$ cat src/rtl/lsu_pkg.sv
// Shared definitions for the load/store unit: RV32I opcode and funct3 codes,
// fault cause codes, FSM state encoding and an immediate-extraction helper.
package lsu_pkg;

  localparam logic [6:0] OPC_LOAD  = 7'b0000011;
  localparam logic [6:0] OPC_STORE = 7'b0100011;

  localparam logic [2:0] F3_B  = 3'b000;
  localparam logic [2:0] F3_H  = 3'b001;
  localparam logic [2:0] F3_W  = 3'b010;
  localparam logic [2:0] F3_BU = 3'b100;
  localparam logic [2:0] F3_HU = 3'b101;

  typedef enum logic [1:0] {
    FAULT_NONE    = 2'd0,
    FAULT_MISAL   = 2'd1,
    FAULT_ILLEGAL = 2'd2,
    FAULT_TIMEOUT = 2'd3
  } fault_e;

  typedef enum logic [1:0] {
    ST_IDLE = 2'd0,
    ST_BUS  = 2'd1,
    ST_RESP = 2'd2
  } state_e;

  // Stores (opcode bit 5 set) use the split S-type immediate, loads the I-type one.
  function automatic logic [31:0] imm_of(input logic [31:0] instr);
    if (instr[5]) begin
      return {{20{instr[31]}}, instr[31:25], instr[11:7]};
    end
    return {{20{instr[31]}}, instr[31:20]};
  endfunction

endpackage

$ cat src/rtl/lsu_if.sv
// Data-bus interface between the load/store unit (master) and memory (slave).
//  bus_addr   word-aligned address        bus_lanes  byte enables
//  bus_dout   lane-shifted write data     bus_din    read data from memory
//  bus_wr     1 = write                   bus_valid  request, held until bus_ready
//  bus_ready  completion from memory
interface lsu_if #(
  parameter int ADDR_W = 32
);
  logic [ADDR_W-1:0] bus_addr;
  logic [3:0]        bus_lanes;
  logic [31:0]       bus_dout;
  logic [31:0]       bus_din;
  logic              bus_wr;
  logic              bus_valid;
  logic              bus_ready;

  modport master (
    output bus_addr, bus_lanes, bus_dout, bus_wr, bus_valid,
    input  bus_din, bus_ready
  );

  modport slave (
    input  bus_addr, bus_lanes, bus_dout, bus_wr, bus_valid,
    output bus_din, bus_ready
  );
endinterface

$ cat src/rtl/lsu_align.sv
// Combinational lane logic for the load/store unit.
//  ea_lo_i      low two bits of the effective address
//  funct3_i     access size/sign code
//  r2_i         store data register
//  bus_din_i    read data from the bus
//  lanes_o      byte enables for the access
//  dout_o       store data replicated across the lanes
//  misal_o      access not naturally aligned
//  load_data_o  selected lane of bus_din_i, sign- or zero-extended
module lsu_align
  import lsu_pkg::*;
(
  input  logic [1:0]  ea_lo_i,
  input  logic [2:0]  funct3_i,
  input  logic [31:0] r2_i,
  input  logic [31:0] bus_din_i,
  output logic [3:0]  lanes_o,
  output logic [31:0] dout_o,
  output logic        misal_o,
  output logic [31:0] load_data_o
);

  logic [7:0]  byte_sel;
  logic [15:0] half_sel;

  // Halfword lanes ignore ea[0], so a tolerated misaligned half stays inside the word.
  always_comb begin
    lanes_o = 4'b1111;
    dout_o  = r2_i;
    misal_o = 1'b0;
    case (funct3_i[1:0])
      2'b00: begin
        lanes_o = 4'b0001 << ea_lo_i;
        dout_o  = {4{r2_i[7:0]}};
      end
      2'b01: begin
        lanes_o = 4'b0011 << {ea_lo_i[1], 1'b0};
        dout_o  = {2{r2_i[15:0]}};
        misal_o = ea_lo_i[0];
      end
      default: begin
        lanes_o = 4'b1111;
        dout_o  = r2_i;
        misal_o = |ea_lo_i;
      end
    endcase
  end

  assign byte_sel = bus_din_i[{ea_lo_i, 3'b000} +: 8];
  assign half_sel = bus_din_i[{ea_lo_i[1], 4'b0000} +: 16];

  always_comb begin
    load_data_o = bus_din_i;
    case (funct3_i)
      F3_B:    load_data_o = {{24{byte_sel[7]}}, byte_sel};
      F3_H:    load_data_o = {{16{half_sel[15]}}, half_sel};
      F3_BU:   load_data_o = {24'h000000, byte_sel};
      F3_HU:   load_data_o = {16'h0000, half_sel};
      default: load_data_o = bus_din_i;
    endcase
  end

endmodule

$ cat src/rtl/lsu.sv
// Load/store unit: decodes RV32I loads/stores, forms the effective address,
// runs one bus transaction per request and returns extended load data.
//  clk, rst_n    clock and asynchronous active-low reset
//  instr/r1/r2   instruction, base register, store data (held while valid)
//  valid/ready   request in, one-cycle completion pulse out
//  read_result   extended load data (0 for stores), valid with ready
//  fault         access not (fully) performed, valid with ready
//  fault_cause   0 none, 1 misaligned, 2 illegal, 3 bus timeout
//  bus           data-bus master port
module lsu
  import lsu_pkg::*;
#(
  parameter int ADDR_W      = 32,
  parameter int TIMEOUT     = 255,
  parameter int ALLOW_MISAL = 0
) (
  input  logic        clk,
  input  logic        rst_n,
  input  logic [31:0] instr,
  input  logic [31:0] r1,
  input  logic [31:0] r2,
  input  logic        valid,
  output logic        ready,
  output logic [31:0] read_result,
  output logic        fault,
  output logic [1:0]  fault_cause,
  lsu_if.master       bus
);

  localparam int CNT_W = (TIMEOUT > 1) ? $clog2(TIMEOUT) : 1;
  localparam logic [CNT_W-1:0] CNT_LAST = CNT_W'((TIMEOUT > 0) ? TIMEOUT - 1 : 0);

  state_e            state_q;
  logic              ready_q;
  logic [31:0]       read_result_q;
  logic              fault_q;
  fault_e            cause_q;
  logic [ADDR_W-1:0] addr_q;
  logic [3:0]        lanes_q;
  logic [31:0]       dout_q;
  logic              wr_q;
  logic              bus_valid_q;
  logic [CNT_W-1:0]  cnt_q;
  logic [1:0]        ea_lo_q;
  logic [2:0]        funct3_q;

  logic [6:0]  opcode;
  logic [2:0]  funct3;
  logic [31:0] ea_d;
  logic        is_load;
  logic        is_store;
  logic        misal_hit;
  logic        timeout_hit;
  logic [1:0]  align_ea_lo;
  logic [2:0]  align_funct3;
  logic [3:0]  align_lanes;
  logic [31:0] align_dout;
  logic        align_misal;
  logic [31:0] align_load;
  logic        unused_instr_bits;

  assign opcode = instr[6:0];
  assign funct3 = instr[14:12];
  // 32-bit add wraps naturally; only the low ADDR_W bits reach the bus.
  assign ea_d   = r1 + imm_of(instr);
  assign unused_instr_bits = ^instr[19:15];

  always_comb begin
    is_load  = (opcode == OPC_LOAD) &&
               (funct3 inside {F3_B, F3_H, F3_W, F3_BU, F3_HU});
    is_store = (opcode == OPC_STORE) && (funct3 inside {F3_B, F3_H, F3_W});
  end

  assign misal_hit   = align_misal && (ALLOW_MISAL == 0);
  assign timeout_hit = (TIMEOUT != 0) && (cnt_q == CNT_LAST);

  // While a transaction is in flight the aligner sees the latched address bits
  // and size, so load extraction does not depend on the caller's held inputs.
  assign align_ea_lo  = (state_q == ST_BUS) ? ea_lo_q  : ea_d[1:0];
  assign align_funct3 = (state_q == ST_BUS) ? funct3_q : funct3;

  lsu_align u_align (
    .ea_lo_i     (align_ea_lo),
    .funct3_i    (align_funct3),
    .r2_i        (r2),
    .bus_din_i   (bus.bus_din),
    .lanes_o     (align_lanes),
    .dout_o      (align_dout),
    .misal_o     (align_misal),
    .load_data_o (align_load)
  );

  always_ff @(posedge clk or negedge rst_n) begin
    if (!rst_n) begin
      state_q       <= ST_IDLE;
      ready_q       <= 1'b0;
      read_result_q <= '0;
      fault_q       <= 1'b0;
      cause_q       <= FAULT_NONE;
      addr_q        <= '0;
      lanes_q       <= '0;
      dout_q        <= '0;
      wr_q          <= 1'b0;
      bus_valid_q   <= 1'b0;
      cnt_q         <= '0;
      ea_lo_q       <= '0;
      funct3_q      <= '0;
    end else begin
      ready_q <= 1'b0;
      case (state_q)
        ST_IDLE: begin
          if (valid) begin
            ea_lo_q  <= ea_d[1:0];
            funct3_q <= funct3;
            if (!is_load && !is_store) begin
              fault_q       <= 1'b1;
              cause_q       <= FAULT_ILLEGAL;
              read_result_q <= '0;
              ready_q       <= 1'b1;
              state_q       <= ST_RESP;
            end else if (misal_hit) begin
              fault_q       <= 1'b1;
              cause_q       <= FAULT_MISAL;
              read_result_q <= '0;
              ready_q       <= 1'b1;
              state_q       <= ST_RESP;
            end else begin
              addr_q      <= {ea_d[ADDR_W-1:2], 2'b00};
              lanes_q     <= align_lanes;
              dout_q      <= align_dout;
              wr_q        <= is_store;
              bus_valid_q <= 1'b1;
              fault_q     <= 1'b0;
              cause_q     <= FAULT_NONE;
              cnt_q       <= '0;
              state_q     <= ST_BUS;
            end
          end
        end
        ST_BUS: begin
          // A completion in the same cycle the counter expires takes priority.
          if (bus.bus_ready) begin
            bus_valid_q   <= 1'b0;
            read_result_q <= wr_q ? 32'h0 : align_load;
            ready_q       <= 1'b1;
            state_q       <= ST_RESP;
          end else if (timeout_hit) begin
            bus_valid_q   <= 1'b0;
            fault_q       <= 1'b1;
            cause_q       <= FAULT_TIMEOUT;
            read_result_q <= '0;
            ready_q       <= 1'b1;
            state_q       <= ST_RESP;
          end else if (TIMEOUT != 0) begin
            cnt_q <= cnt_q + 1'b1;
          end
        end
        ST_RESP: begin
          // valid is deliberately not looked at here so a held request cannot restart.
          state_q <= ST_IDLE;
        end
        default: state_q <= ST_IDLE;
      endcase
    end
  end

  assign ready         = ready_q;
  assign read_result   = read_result_q;
  assign fault         = fault_q;
  assign fault_cause   = cause_q;
  assign bus.bus_addr  = addr_q;
  assign bus.bus_lanes = lanes_q;
  assign bus.bus_dout  = dout_q;
  assign bus.bus_wr    = wr_q;
  assign bus.bus_valid = bus_valid_q;

endmodule
$ cat src/flat_wrapper.sv
// flat-port wrapper written by rule: the top's interface ports become plain ports
module lsu_flat import lsu_pkg::*;
#(
  parameter int ADDR_W      = 32,
  parameter int TIMEOUT     = 255,
  parameter int ALLOW_MISAL = 0
)
  (clk, rst_n, instr, r1, r2, valid, ready, read_result, fault, fault_cause, bus_bus_addr, bus_bus_lanes, bus_bus_dout, bus_bus_wr, bus_bus_valid, bus_bus_din, bus_bus_ready);
  lsu_if #(.ADDR_W(ADDR_W)) bus_i ();
  input  logic clk;
  input  logic rst_n;
  input  logic [31:0] instr;
  input  logic [31:0] r1;
  input  logic [31:0] r2;
  input  logic valid;
  output logic ready;
  output logic [31:0] read_result;
  output logic fault;
  output logic [1:0] fault_cause;
  output wire logic [$bits(bus_i.bus_addr)-1:0] bus_bus_addr;
  output wire logic [$bits(bus_i.bus_lanes)-1:0] bus_bus_lanes;
  output wire logic [$bits(bus_i.bus_dout)-1:0] bus_bus_dout;
  output wire logic [$bits(bus_i.bus_wr)-1:0] bus_bus_wr;
  output wire logic [$bits(bus_i.bus_valid)-1:0] bus_bus_valid;
  input wire logic [$bits(bus_i.bus_din)-1:0] bus_bus_din;
  input wire logic [$bits(bus_i.bus_ready)-1:0] bus_bus_ready;
  assign bus_bus_addr = bus_i.bus_addr;
  assign bus_bus_lanes = bus_i.bus_lanes;
  assign bus_bus_dout = bus_i.bus_dout;
  assign bus_bus_wr = bus_i.bus_wr;
  assign bus_bus_valid = bus_i.bus_valid;
  assign bus_i.bus_din = bus_bus_din;
  assign bus_i.bus_ready = bus_bus_ready;
  lsu #(.ADDR_W(ADDR_W), .TIMEOUT(TIMEOUT), .ALLOW_MISAL(ALLOW_MISAL)) u_core (.clk(clk), .rst_n(rst_n), .instr(instr), .r1(r1), .r2(r2), .valid(valid), .ready(ready), .read_result(read_result), .fault(fault), .fault_cause(fault_cause), .bus(bus_i));
endmodule
$ cat config.mk
export PLATFORM = asap7
export DESIGN_NAME = lsu_flat
export DESIGN_NICKNAME = d
export VERILOG_FILES = /design/src/rtl/lsu_pkg.sv /design/src/rtl/lsu_if.sv /design/src/rtl/lsu_align.sv /design/src/rtl/lsu.sv /design/src/flat_wrapper.sv
export SDC_FILE = /design/constraint.sdc
export NUM_CORES = 1
export LEC_CHECK = 0
export ABC_CLOCK_PERIOD_IN_PS = 430
export BUFFER_PORTS_ARGS = -buffer_cell BUFx2_ASAP7_75t_R
export CAP_MARGIN = 20
export CORE_ASPECT_RATIO = 0.75
export CORE_MARGIN = 2.5
export CORE_UTILIZATION = 50
export CORNER = BC
export CTS_CLUSTER_SIZE = 10
export DETAILED_ROUTE_END_ITERATION = 8
export GPL_TIMING_DRIVEN = 0
export PLACE_DENSITY = 0.79
export SLEW_MARGIN = 20
export SYNTH_ARGS = -nofsm -noshare
export SYNTH_HDL_FRONTEND = slang
export SYNTH_SLANG_ARGS = --single-unit
$ cat constraint.sdc
# times in ps, capacitances in fF
create_clock -name clk -period 430 [get_ports clk]
set_input_delay 43 -clock clk [delete_from_list [all_inputs] [get_ports clk]]
set_output_delay 43 -clock clk [all_outputs]
set_load 5 [all_outputs]
After elaboration in Yosys (flattened, before gate mapping)
Index checks and enable logic that the tools add are counted.
{ "totals": {"regBits": 119, "output_inout_bits": 106, "elab_cells": 111} }
{ "op_classes": {"n_addsub": 2, "eq_ne": 20, "shift": 4, "muxes": 50, "bitwise_logic": 2, "reduce_logical": 20} }
{ "ops": {"columns": ["operator", "n"], "rows": [
  ["$mux 32", 8],
  ["$pmux 32 s2", 2],
  ["$pmux 32 s4", 1],
  ["$mux 8", 5],
  ["$add 32x32->32", 1],
  ["$shiftx 32x6->16", 1],
  ["$shiftx 32x6->8", 1],
  ["$mux 2", 10],
  ["$pmux 8 s2", 1],
  ["$mux 1", 15],
  ["$eq 3x3->1 const B", 4],
  ["$reduce_and 4->1", 3],
  ["$ne 2x2->1 const B", 5],
  ["$add 8x1->8 const B", 1],
  ["$eq 8x8->1 const B", 1],
  ["$pmux 1 s2", 4],
  ["$pmux 2 s2", 2],
  ["$pmux 4 s2", 1],
  ["$eq 7x2->1 const B", 1],
  ["$eq 7x6->1 const B", 1],
  ["$eq 3x1->1 const B", 2],
  ["$logic_not 3->1", 2],
  ["$reduce_and 6->1", 1],
  ["$reduce_and 5->1", 1],
  ["other kinds (17)", 24]
]} }

Logic depth before layout (Yosys ltp)
Gate-level depths: netlist of run 1.
{ "logic_depth": {"ltp_word": 10, "depth_mapped": 13, "ltp_nobuf": 11} }

Modules after synthesis
Synthesis of run 1 repeated with hierarchy kept, for this count alone.
{ "hier_totals": {"cells_unflattened": 1029, "area_unflattened_um2": 130.316} }
{ "modules_own_cells": {"columns": ["module", "n_inst", "cells_each", "area_each_um2", "seq_area_each_um2"], "rows": [
  ["lsu", 1, 831, 111.216, 45.111],
  ["lsu_align", 1, 198, 19.100, 0.000]
]} }

Worst setup path before layout of run 1
OpenSTA, ideal clock, no wires.
{ "synth_timing": {"path_kind": "in2reg", "from": "input port instr[5]", "to": "register u_core.read_result_q[16] (netlist: u_core.read_result[16])", "arrival_time_ps": 316.5, "t_required_ps": 415.3, "path_slack_ps": 98.8, "path_stages": 13, "path_buffers": 2, "path_cell_list": "AND2x2 > AO21x2 > NAND2x1 > FAx1 > OAI21x1 > NAND2x1 > AO21x1 > AND3x1 > OA211x2 > BUFx6f > BUFx12f > AO21x1 > AO22x2"} }
{ "synth_between": {"elab_chain_len": 9, "word_cells_on_any_way": 23} }
{ "synth_rtl": {"columns": ["element", "line_no", "rtl"], "rows": [
  ["from (decl)", "flat_wrapper.sv:12", "input logic [31:0] instr;"],
  ["$mux 1 (*)", "lsu_pkg.sv:29", "if (instr[5]) begin"],
  ["$mux 32 (*)", "lsu_pkg.sv:32", "return {{20{instr[31]}}, instr[31:20]};"],
  ["$add 32x32->32 (*)", "lsu.sv:65", "assign ea_d = r1 + imm_of(instr);"],
  ["named net u_core.ea_d[1]", "lsu.sv:49", "logic [31:0] ea_d;"],
  ["$mux 2 (*)", "lsu.sv:79", "assign align_ea_lo = (state_q == ST_BUS) ? ea_lo_q : ea_d[1:0];"],
  ["$shiftx 32x6->16 / $shiftx 32x6->8 (equally long branches)", "lsu_align.sv:50, lsu_align.sv:49", null],
  ["$pmux 32 s4", "lsu_align.sv:54", "case (funct3_i)"],
  ["$mux 32", "lsu.sv:144", "read_result_q <= wr_q ? 32'h0 : align_load;"],
  ["$mux 32", "lsu.sv:142", "if (bus.bus_ready) begin"],
  ["$pmux 32 s2", "lsu.sv:110", "case (state_q)"],
  ["to (signal assigned)", "lsu.sv:144", null],
  ["to (decl)", "lsu.sv:35", "logic [31:0] read_result_q;"]
]} }
The timed path passes the listed nets; every way through them passes the cells marked *. The select of a mux whose other input is x is not followed.
A chain may end at the register's enable or synchronous reset.

Final worst setup path of run 1
{ "layout_timing": {"from": "input port instr[5]", "to": "register u_core.addr_q[7] (netlist: u_core.bus.bus_addr[7])"} }
{ "layout_between": {"elab_chain_len": 8, "word_cells_on_any_way": 16} }
{ "layout_rtl": {"columns": ["element", "line_no", "rtl"], "rows": [
  ["$mux 1", "lsu_pkg.sv:29", null],
  ["$mux 32", "lsu_pkg.sv:32", null],
  ["$add 32x32->32", "lsu.sv:65", null],
  ["named net u_core.ea_d[1]", "lsu.sv:49", null],
  ["$mux 2", "lsu.sv:79", null],
  ["$reduce_or 2->1", "lsu_align.sv:44", "misal_o = |ea_lo_i;"],
  ["$pmux 1 s2", "lsu_align.sv:31", "case (funct3_i[1:0])"],
  ["$not 1->1 (no line)", null, null],
  ["$reduce_and 4->1 (no line)", null, null],
  ["to (signal assigned)", "lsu.sv:128", "addr_q <= {ea_d[ADDR_W-1:2], 2'b00};"],
  ["to (decl)", "lsu.sv:38", "logic [ADDR_W-1:0] addr_q;"]
]} }
The timed path passes the listed nets, and every way through them passes these cells.

==> results.toml, run 1 <==
[logic_synthesis]
synthesis.instances = 1021
synth_area_leader_cell = "DFFASRHQNx1"
postSynthRegisterBits = 119
post_synth_arst_share_pct = 100
post_synth.cell_area_avg_um2 = 0.126
yosys_warn_count = 1
synth.lib_cells_used.distinct = 42
proportion_of_netlist_area_held_by_the_largest_area_contributor_pct = 35.0
netlist_area_um2 = 129
main_synth_ff_type = "DFFASRHQNx1"
area_contributors_post_synth = "DFFASRHQNx1 (35%), AO21x1 (9.8%), OA21x2 (6.6%)"
yosysSeqAreaShare_pct = 35.0

[die]
floorplan.die_area_um2 = 445
die_x_um = 23.6
initial_core_util_pct = 51.8
fp.coreArea_um2 = 249
num_rows = 50
io-pin-count = 238
die_height_um = 18.9

[worst_setup_path]
critPathMaxStageDelay_ps = 67
worstSetupPathType = "in -> reg"
cp_launch_type = "input port"
critPathSlowestCell = "FAx1"
critical_path.max_fanout = 10
worst_ep_arrival_time_ps = 402
endpoint_kind = "register"
worst-endpoint-required_ps = 474
path_common_cell = "BUFx2"
cells_along_the_critical_path = "BUFx2 > INVx2 > AO21x2 > NAND2x1 > FAx1 > OA211x2 > AO21x1 > AOI211x1 > OAI21x1 > BUFx2 > BUFx2 > NAND2x1 > OA21x2"

[sta]
timing.final.max_slew_violations = 0
rsz0062_at_grt = "false"
maxClockFrequency_ghz = 2.80
timing.final.setup_violations = 0
finalClockSkew_ps = 3.55
fin_worst_hold_slack_ps = 7.51
layout_worst_path_cycle_share_pct = 83.1
timing.final.hold_violations = 0
post-route-min-period_ps = 358
slew_headroom_pct = 60.3
setup_tns_ps = 0
tightestPinTransition_ps = 127

[grt]
m3_track_demand_over_resource_in_global_routing_pct = 16.8
overflow = 0
global_route.peak_usage_layer = "M2"
use_m2_pct = 22.4
globalRouteTotalUtil_pct = 9.96
grt_pass1_vias = 9955
grt_start_max_net_pins = 48
global_route.usage.m4_pct = 5.76
grt_pass1_wl_um = 5630

[power_and_ir_drop]
cell_internal_pwr_mw = 0.809
power.share.combinational_pct = 30.2
switching_share_pct = 32.1
p_per_area_nw_per_um2 = 7470
ir_drop_worst_vdd_mv = 2.74
share_clk_of_total_power_pct = 42.6
total_leakage_power_nw = 99.1
net-switching-power_mw = 0.383
share_seq_of_total_power_pct = 27.2

[placed_design]
io_buffers = 219
post-dp-hpwl_um = 3090
dpl.cell_count = 1461
gp_congestion = 0.580

[final_layout]
layoutNonFillerInstCount = 1497
most_common_cell_after_layout_fill_and_taps_aside = "BUFx2"
finalNetCount = 1519
diodes = 0
area_growth_pct = 23.7
nFillCells = 1441
layout_common_cells = "BUFx2 (283), AO21x1 (145), INVx1 (138)"
post_route_cells_drive_above_1_share_pct = 45.1

[drt]
route.vias.total = 11200
drtAntennaViolNets = 0
drt_pass1_iterations = 4
detail_route.drc_violations = 0
vias_per_cell = 7.46
drtIter0Drc = 256
routed_wirelength_um = 3800
detail_route.wl_per_cell_um = 2.54

[clocking]
worst_setup_hold_path_clk_slew_ps = 11
worstSkewPairLatency_ps = 62
post-cts-setup-buffers = 0
cts_htree_levels = 4
cts.root.buffer_cell = "BUFx4"
tritoncts_num_sinks = 119
clock_path_buffers = 2
cts-buffers-inserted = 17
cts_tree = "done"

[hold_path]
hold_path.class = "in -> reg"

[flow_run]
maxCapViolCount = 0

[status]
outcome = "finished, final reports clean"
## routing by layer
layer | routed length (µm) | up-vias
M1 | - | 4095
M2 | 1360 | 5928
M3 | 1550 | 957
M4 | 607 | 181
M5 | 286 | 2
M6 | 0 | 0
M7 | 0 | -
## timing repair
| action | 4_1_cts | 5_1_grt |
|---|---|---|
| gates resized for setup | 0 | 0 |
| hold buffers | 5 | 1 |
| hold endpoints to repair | 38 | 1 |
## path summary, 6_finish.rpt
kind	start	to	slack (ps)	cells past startpoint
max in group asynchronous	rst_n	u_core.read_result[16]	324	5
setup / recovery	instr[5]	u_core.bus.bus_addr[7]	72	13
setup reg to reg	u_core.state_q[1]	u_core.bus.bus_addr[7]	139	8
hold reg to reg	u_core.bus.bus_lanes[1]	u_core.bus.bus_lanes[1]	39	1
min in group asynchronous	rst_n	u_core.bus.bus_addr[14]	8	3
hold / removal	bus_bus_din[20]	u_core.read_result[20]	8	3
## area by class of cell
type                            count  area (µm²)  area share, %
Tie cell                          121        5.29           3.32
Timing Repair Buffer              227        17.1           10.7
Clock buffer                       25        5.00           3.13
Clock inverter                      5       0.379          0.237
Sequential cell                   119        45.1           28.3
Tap cell                          100        2.92           1.83
Buffer                             67        5.35           3.35
Multi-Input combinational cell    692        72.3           45.3
Inverter                          141        6.24           3.91
## metrics by stage
step | util, % | power, mW | worst slack, ps | area [µm²]
after CTS | 64.0 | 1.19 | 75.1 | 160
after global placement | 61.4 | 0.682 | 17.3 | 153
after floorplan | - | 0.597 | 98.8 | 134
after global routing | 64.0 | 1.23 | 61.0 | 160
after detailed placement | 61.7 | 0.686 | 14.5 | 154
final | 64.0 | 1.19 | 72.5 | 160
## cell usage after synthesis (14+ instances only)
library cell / count
AND3x1: 54
OR3x1: 20
NAND2x1: 39
AO21x1: 145
DFFASRHQNx1: 119
BUFx2: 59
AND2x2: 68
XOR2x2: 28
INVx1: 138
XNOR2x2: 24
OA211x2: 25
OR4x1: 14
NOR2x1: 20
OA21x2: 83
AOI21x1: 15
AO32x1: 16
AND4x1: 16
OR2x2: 44
## power by group through the flow
stage               clock network, mW  registers, mW  logic (mW)
floorplan                           0          0.328       0.269
global placement                    0          0.331       0.351
detailed placement                  0          0.330       0.356
CTS                             0.511          0.324       0.358
global route                    0.526          0.325       0.374
finish                          0.509          0.324       0.360
## state kept, by name, indices dropped and copies added (netlist names)
signal,flops
u_core.bus.bus_dout,32
u_core.bus.bus_addr,30
u_core.read_result,32
u_core.funct3_q,3
u_core.cnt_q,8
u_core.bus.bus_wr,1
u_core.bus.bus_lanes,4
u_core.ea_lo_q,2
u_core.fault_cause,2
u_core.state_q,2
u_core.bus.bus_valid,1
u_core.ready,1
u_core.fault,1
## critical path: cells and delay by family
family / cells / cell delay [ps]
compound gates: 6 / 152
fa+ha+maj: 1 / 67
buf+inv: 4 / 96
simple gates: 2 / 27
## cell families (layout without fill, tap and decap cells)
kind of cell    Yosys count  after routing  synth area share [%]
compound gates          340            340                  27.9
xor+xnor                 52             52                  6.46
fa+ha+maj                 9              9                 0.972
buf+inv                 208            465                  8.98
flops                   119            119                  35.0
other cells               2            121                0.0678
simple gates            291            291                  20.6
Power figures use the tool's default switching activity.
==> run 2: changes to the inputs <==
Settings changed: ABC_CLOCK_PERIOD_IN_PS 430 to 365.
Clock period 430 ps to 365 ps, I/O delays scaled along.
==> results.toml, run 2 (synthesized netlist as in run 1, its figures left out) <==
[sta]
timing.final.max_slew_violations = 0
rsz0062_at_grt = "false"
finalClockSkew_ps = 3.31
final_critical_path_setup_slack_ps = 10.6
timing.final.hold_violations = 0
layout_worst_path_cycle_share_pct = 97.1
slew_headroom_pct = 67.0
timing.final.setup_violations = 0
tightestPinTransition_ps = 106
setup_tns_ps = 0
maxClockFrequency_ghz = 2.82
post-route-min-period_ps = 354

[placed_design]
gp_congestion = 0.580
io_buffers = 219
dpl_worst_slack_ps = -44.0
post-dp-hpwl_um = 3090
dpl.cell_count = 1461

[final_layout]
multi_input_comb_area_um2 = 72.3
ff_latch_area_um2 = 45.1
area_growth_pct = 24.5
most_common_cell_after_layout_fill_and_taps_aside = "BUFx2"
nFillCells = 1432
post_route_cells_drive_above_1_share_pct = 45.6
finalNetCount = 1533
layoutNonFillerInstCount = 1511
diodes = 0
layout_common_cells = "BUFx2 (297), AO21x1 (145), INVx1 (138)"
final_core_utilization_pct = 64.4

[worst_setup_path]
timing.critical_path.to = "u_core.bus.bus_addr[25]"
cp_launch_type = "input port"
critical_path.max_fanout = 10
worst_ep_arrival_time_ps = 398
reg2reg_from = "u_core.state_q[1]"
worstSetupPathType = "in -> reg"
ff2ff_setup_slack_ps = 74
crit_path_start = "instr[5]"
crit-reg2reg-capture = "u_core.bus.bus_addr[25]"
reg2regPathDepth = 8
endpoint_kind = "register"
worst-endpoint-required_ps = 409

[die]
die_x_um = 23.6
fp.coreArea_um2 = 249
initial_core_util_pct = 51.8
die_height_um = 18.9
io-pin-count = 238
num_rows = 50
floorplan.die_area_um2 = 445

[drt]
drt_pass1_iterations = 4
drtAntennaViolNets = 0
detail_route.drc_violations = 0
routed_wirelength_um = 3810
drtIter0Drc = 252
vias_per_cell = 7.47
route.vias.total = 11300
detail_route.wl_per_cell_um = 2.52

[clocking]
cts_htree_levels = 4
cts-buffers-inserted = 17
cts_tree = "done"
worst_setup_hold_path_clk_slew_ps = 11
cts.root.buffer_cell = "BUFx4"
tritoncts_num_sinks = 119
post_cts.resized_instances = 0
clock_path_buffers = 2
worstSkewPairLatency_ps = 62

[power_and_ir_drop]
total_leakage_power_nw = 99.7
p_per_area_nw_per_um2 = 8770
ir_drop_worst_vdd_mv = 3.25

[hold_path]
timing.hold.worst_path_depth = 3
hold_path.class = "in -> reg"

[grt]
grt_start_max_net_pins = 48
grt_pass1_wl_um = 5670
overflow = 0
grt_pass1_vias = 10000
globalRouteTotalUtil_pct = 10.0

[flow_run]
maxCapViolCount = 0

[status]
outcome = "finished, final reports clean"
[run 2: changes by cell type in the layout (fill, tap and decap cells not counted), sizes merged]
cell / previous run / this run
BUF: 319 / 333
[run 2: how the worst min path moves through the flow]
stage | from | end | slack (ps)
floorplan | rst_n | u_core.bus.bus_addr[10] | 20
global placement | u_core.bus.bus_lanes[1] | u_core.bus.bus_lanes[1] | 38
detailed placement | u_core.bus.bus_lanes[1] | u_core.bus.bus_lanes[1] | 38
CTS | bus_bus_din[31] | u_core.read_result[31] | 0.1
global route | r2[7] | u_core.bus.bus_dout[7] | 0.1
finish | r2[7] | u_core.bus.bus_dout[7] | 3
[run 2: area by class of cell]
cell class / count / area share (%)
inverter: 141 / 3.88
timing repair buffer: 241 / 11.3
tap: 100 / 1.82
multi-input combinational: 692 / 45.0
clock buffer: 25 / 3.11
tie: 121 / 3.29
sequential: 119 / 28.1
buffer: 67 / 3.33
clock inverter: 5 / 0.236
[run 2: metrics by stage]
step	hold slack [ps]	cell area, µm²	total power, mW
2_1_floorplan	19.6	134	0.703
3_3_place_gp	38.0	153	0.803
3_5_place_dp	38.4	154	0.808
4_1_cts	0.146	160	1.41
5_1_grt	0.100	161	1.45
6_report	2.90	161	1.41
[run 2: what timing repair did]
action,4_1_cts,5_1_grt
endpoints found under the hold margin,51,2
hold buffers,18,2
setup buffers,0,0
[run 2: metal layers]
metal / share of wire (%) / wire [µm] / vias up / global-route usage [%]
M7: 0 / 0 / - / 0
M6: 0 / 0 / 0 / 0
M5: 7.4 / 282 / 2 / 4.54
M4: 16 / 618 / 188 / 5.77
M3: 41 / 1560 / 991 / 17.0
M2: 35 / 1350 / 5976 / 22.5
M1: - / - / 4123 / -
[run 2: worst max-delay path, stage by stage]
cell      delay, ps
BUFx2            19
INVx2            14
AO21x2           25
NAND2x1          12
FAx1             69
OA211x2          50
AO21x1           17
AOI211x1         20
OAI21x1          22
BUFx2            30
BUFx2            33
NAND2x1          14
OA31x2           22
[run 2: where the power goes]
part,internal (mW),switching [mW]
logic,0.203,0.225
clock network,0.387,0.212
registers,0.366,0.0161
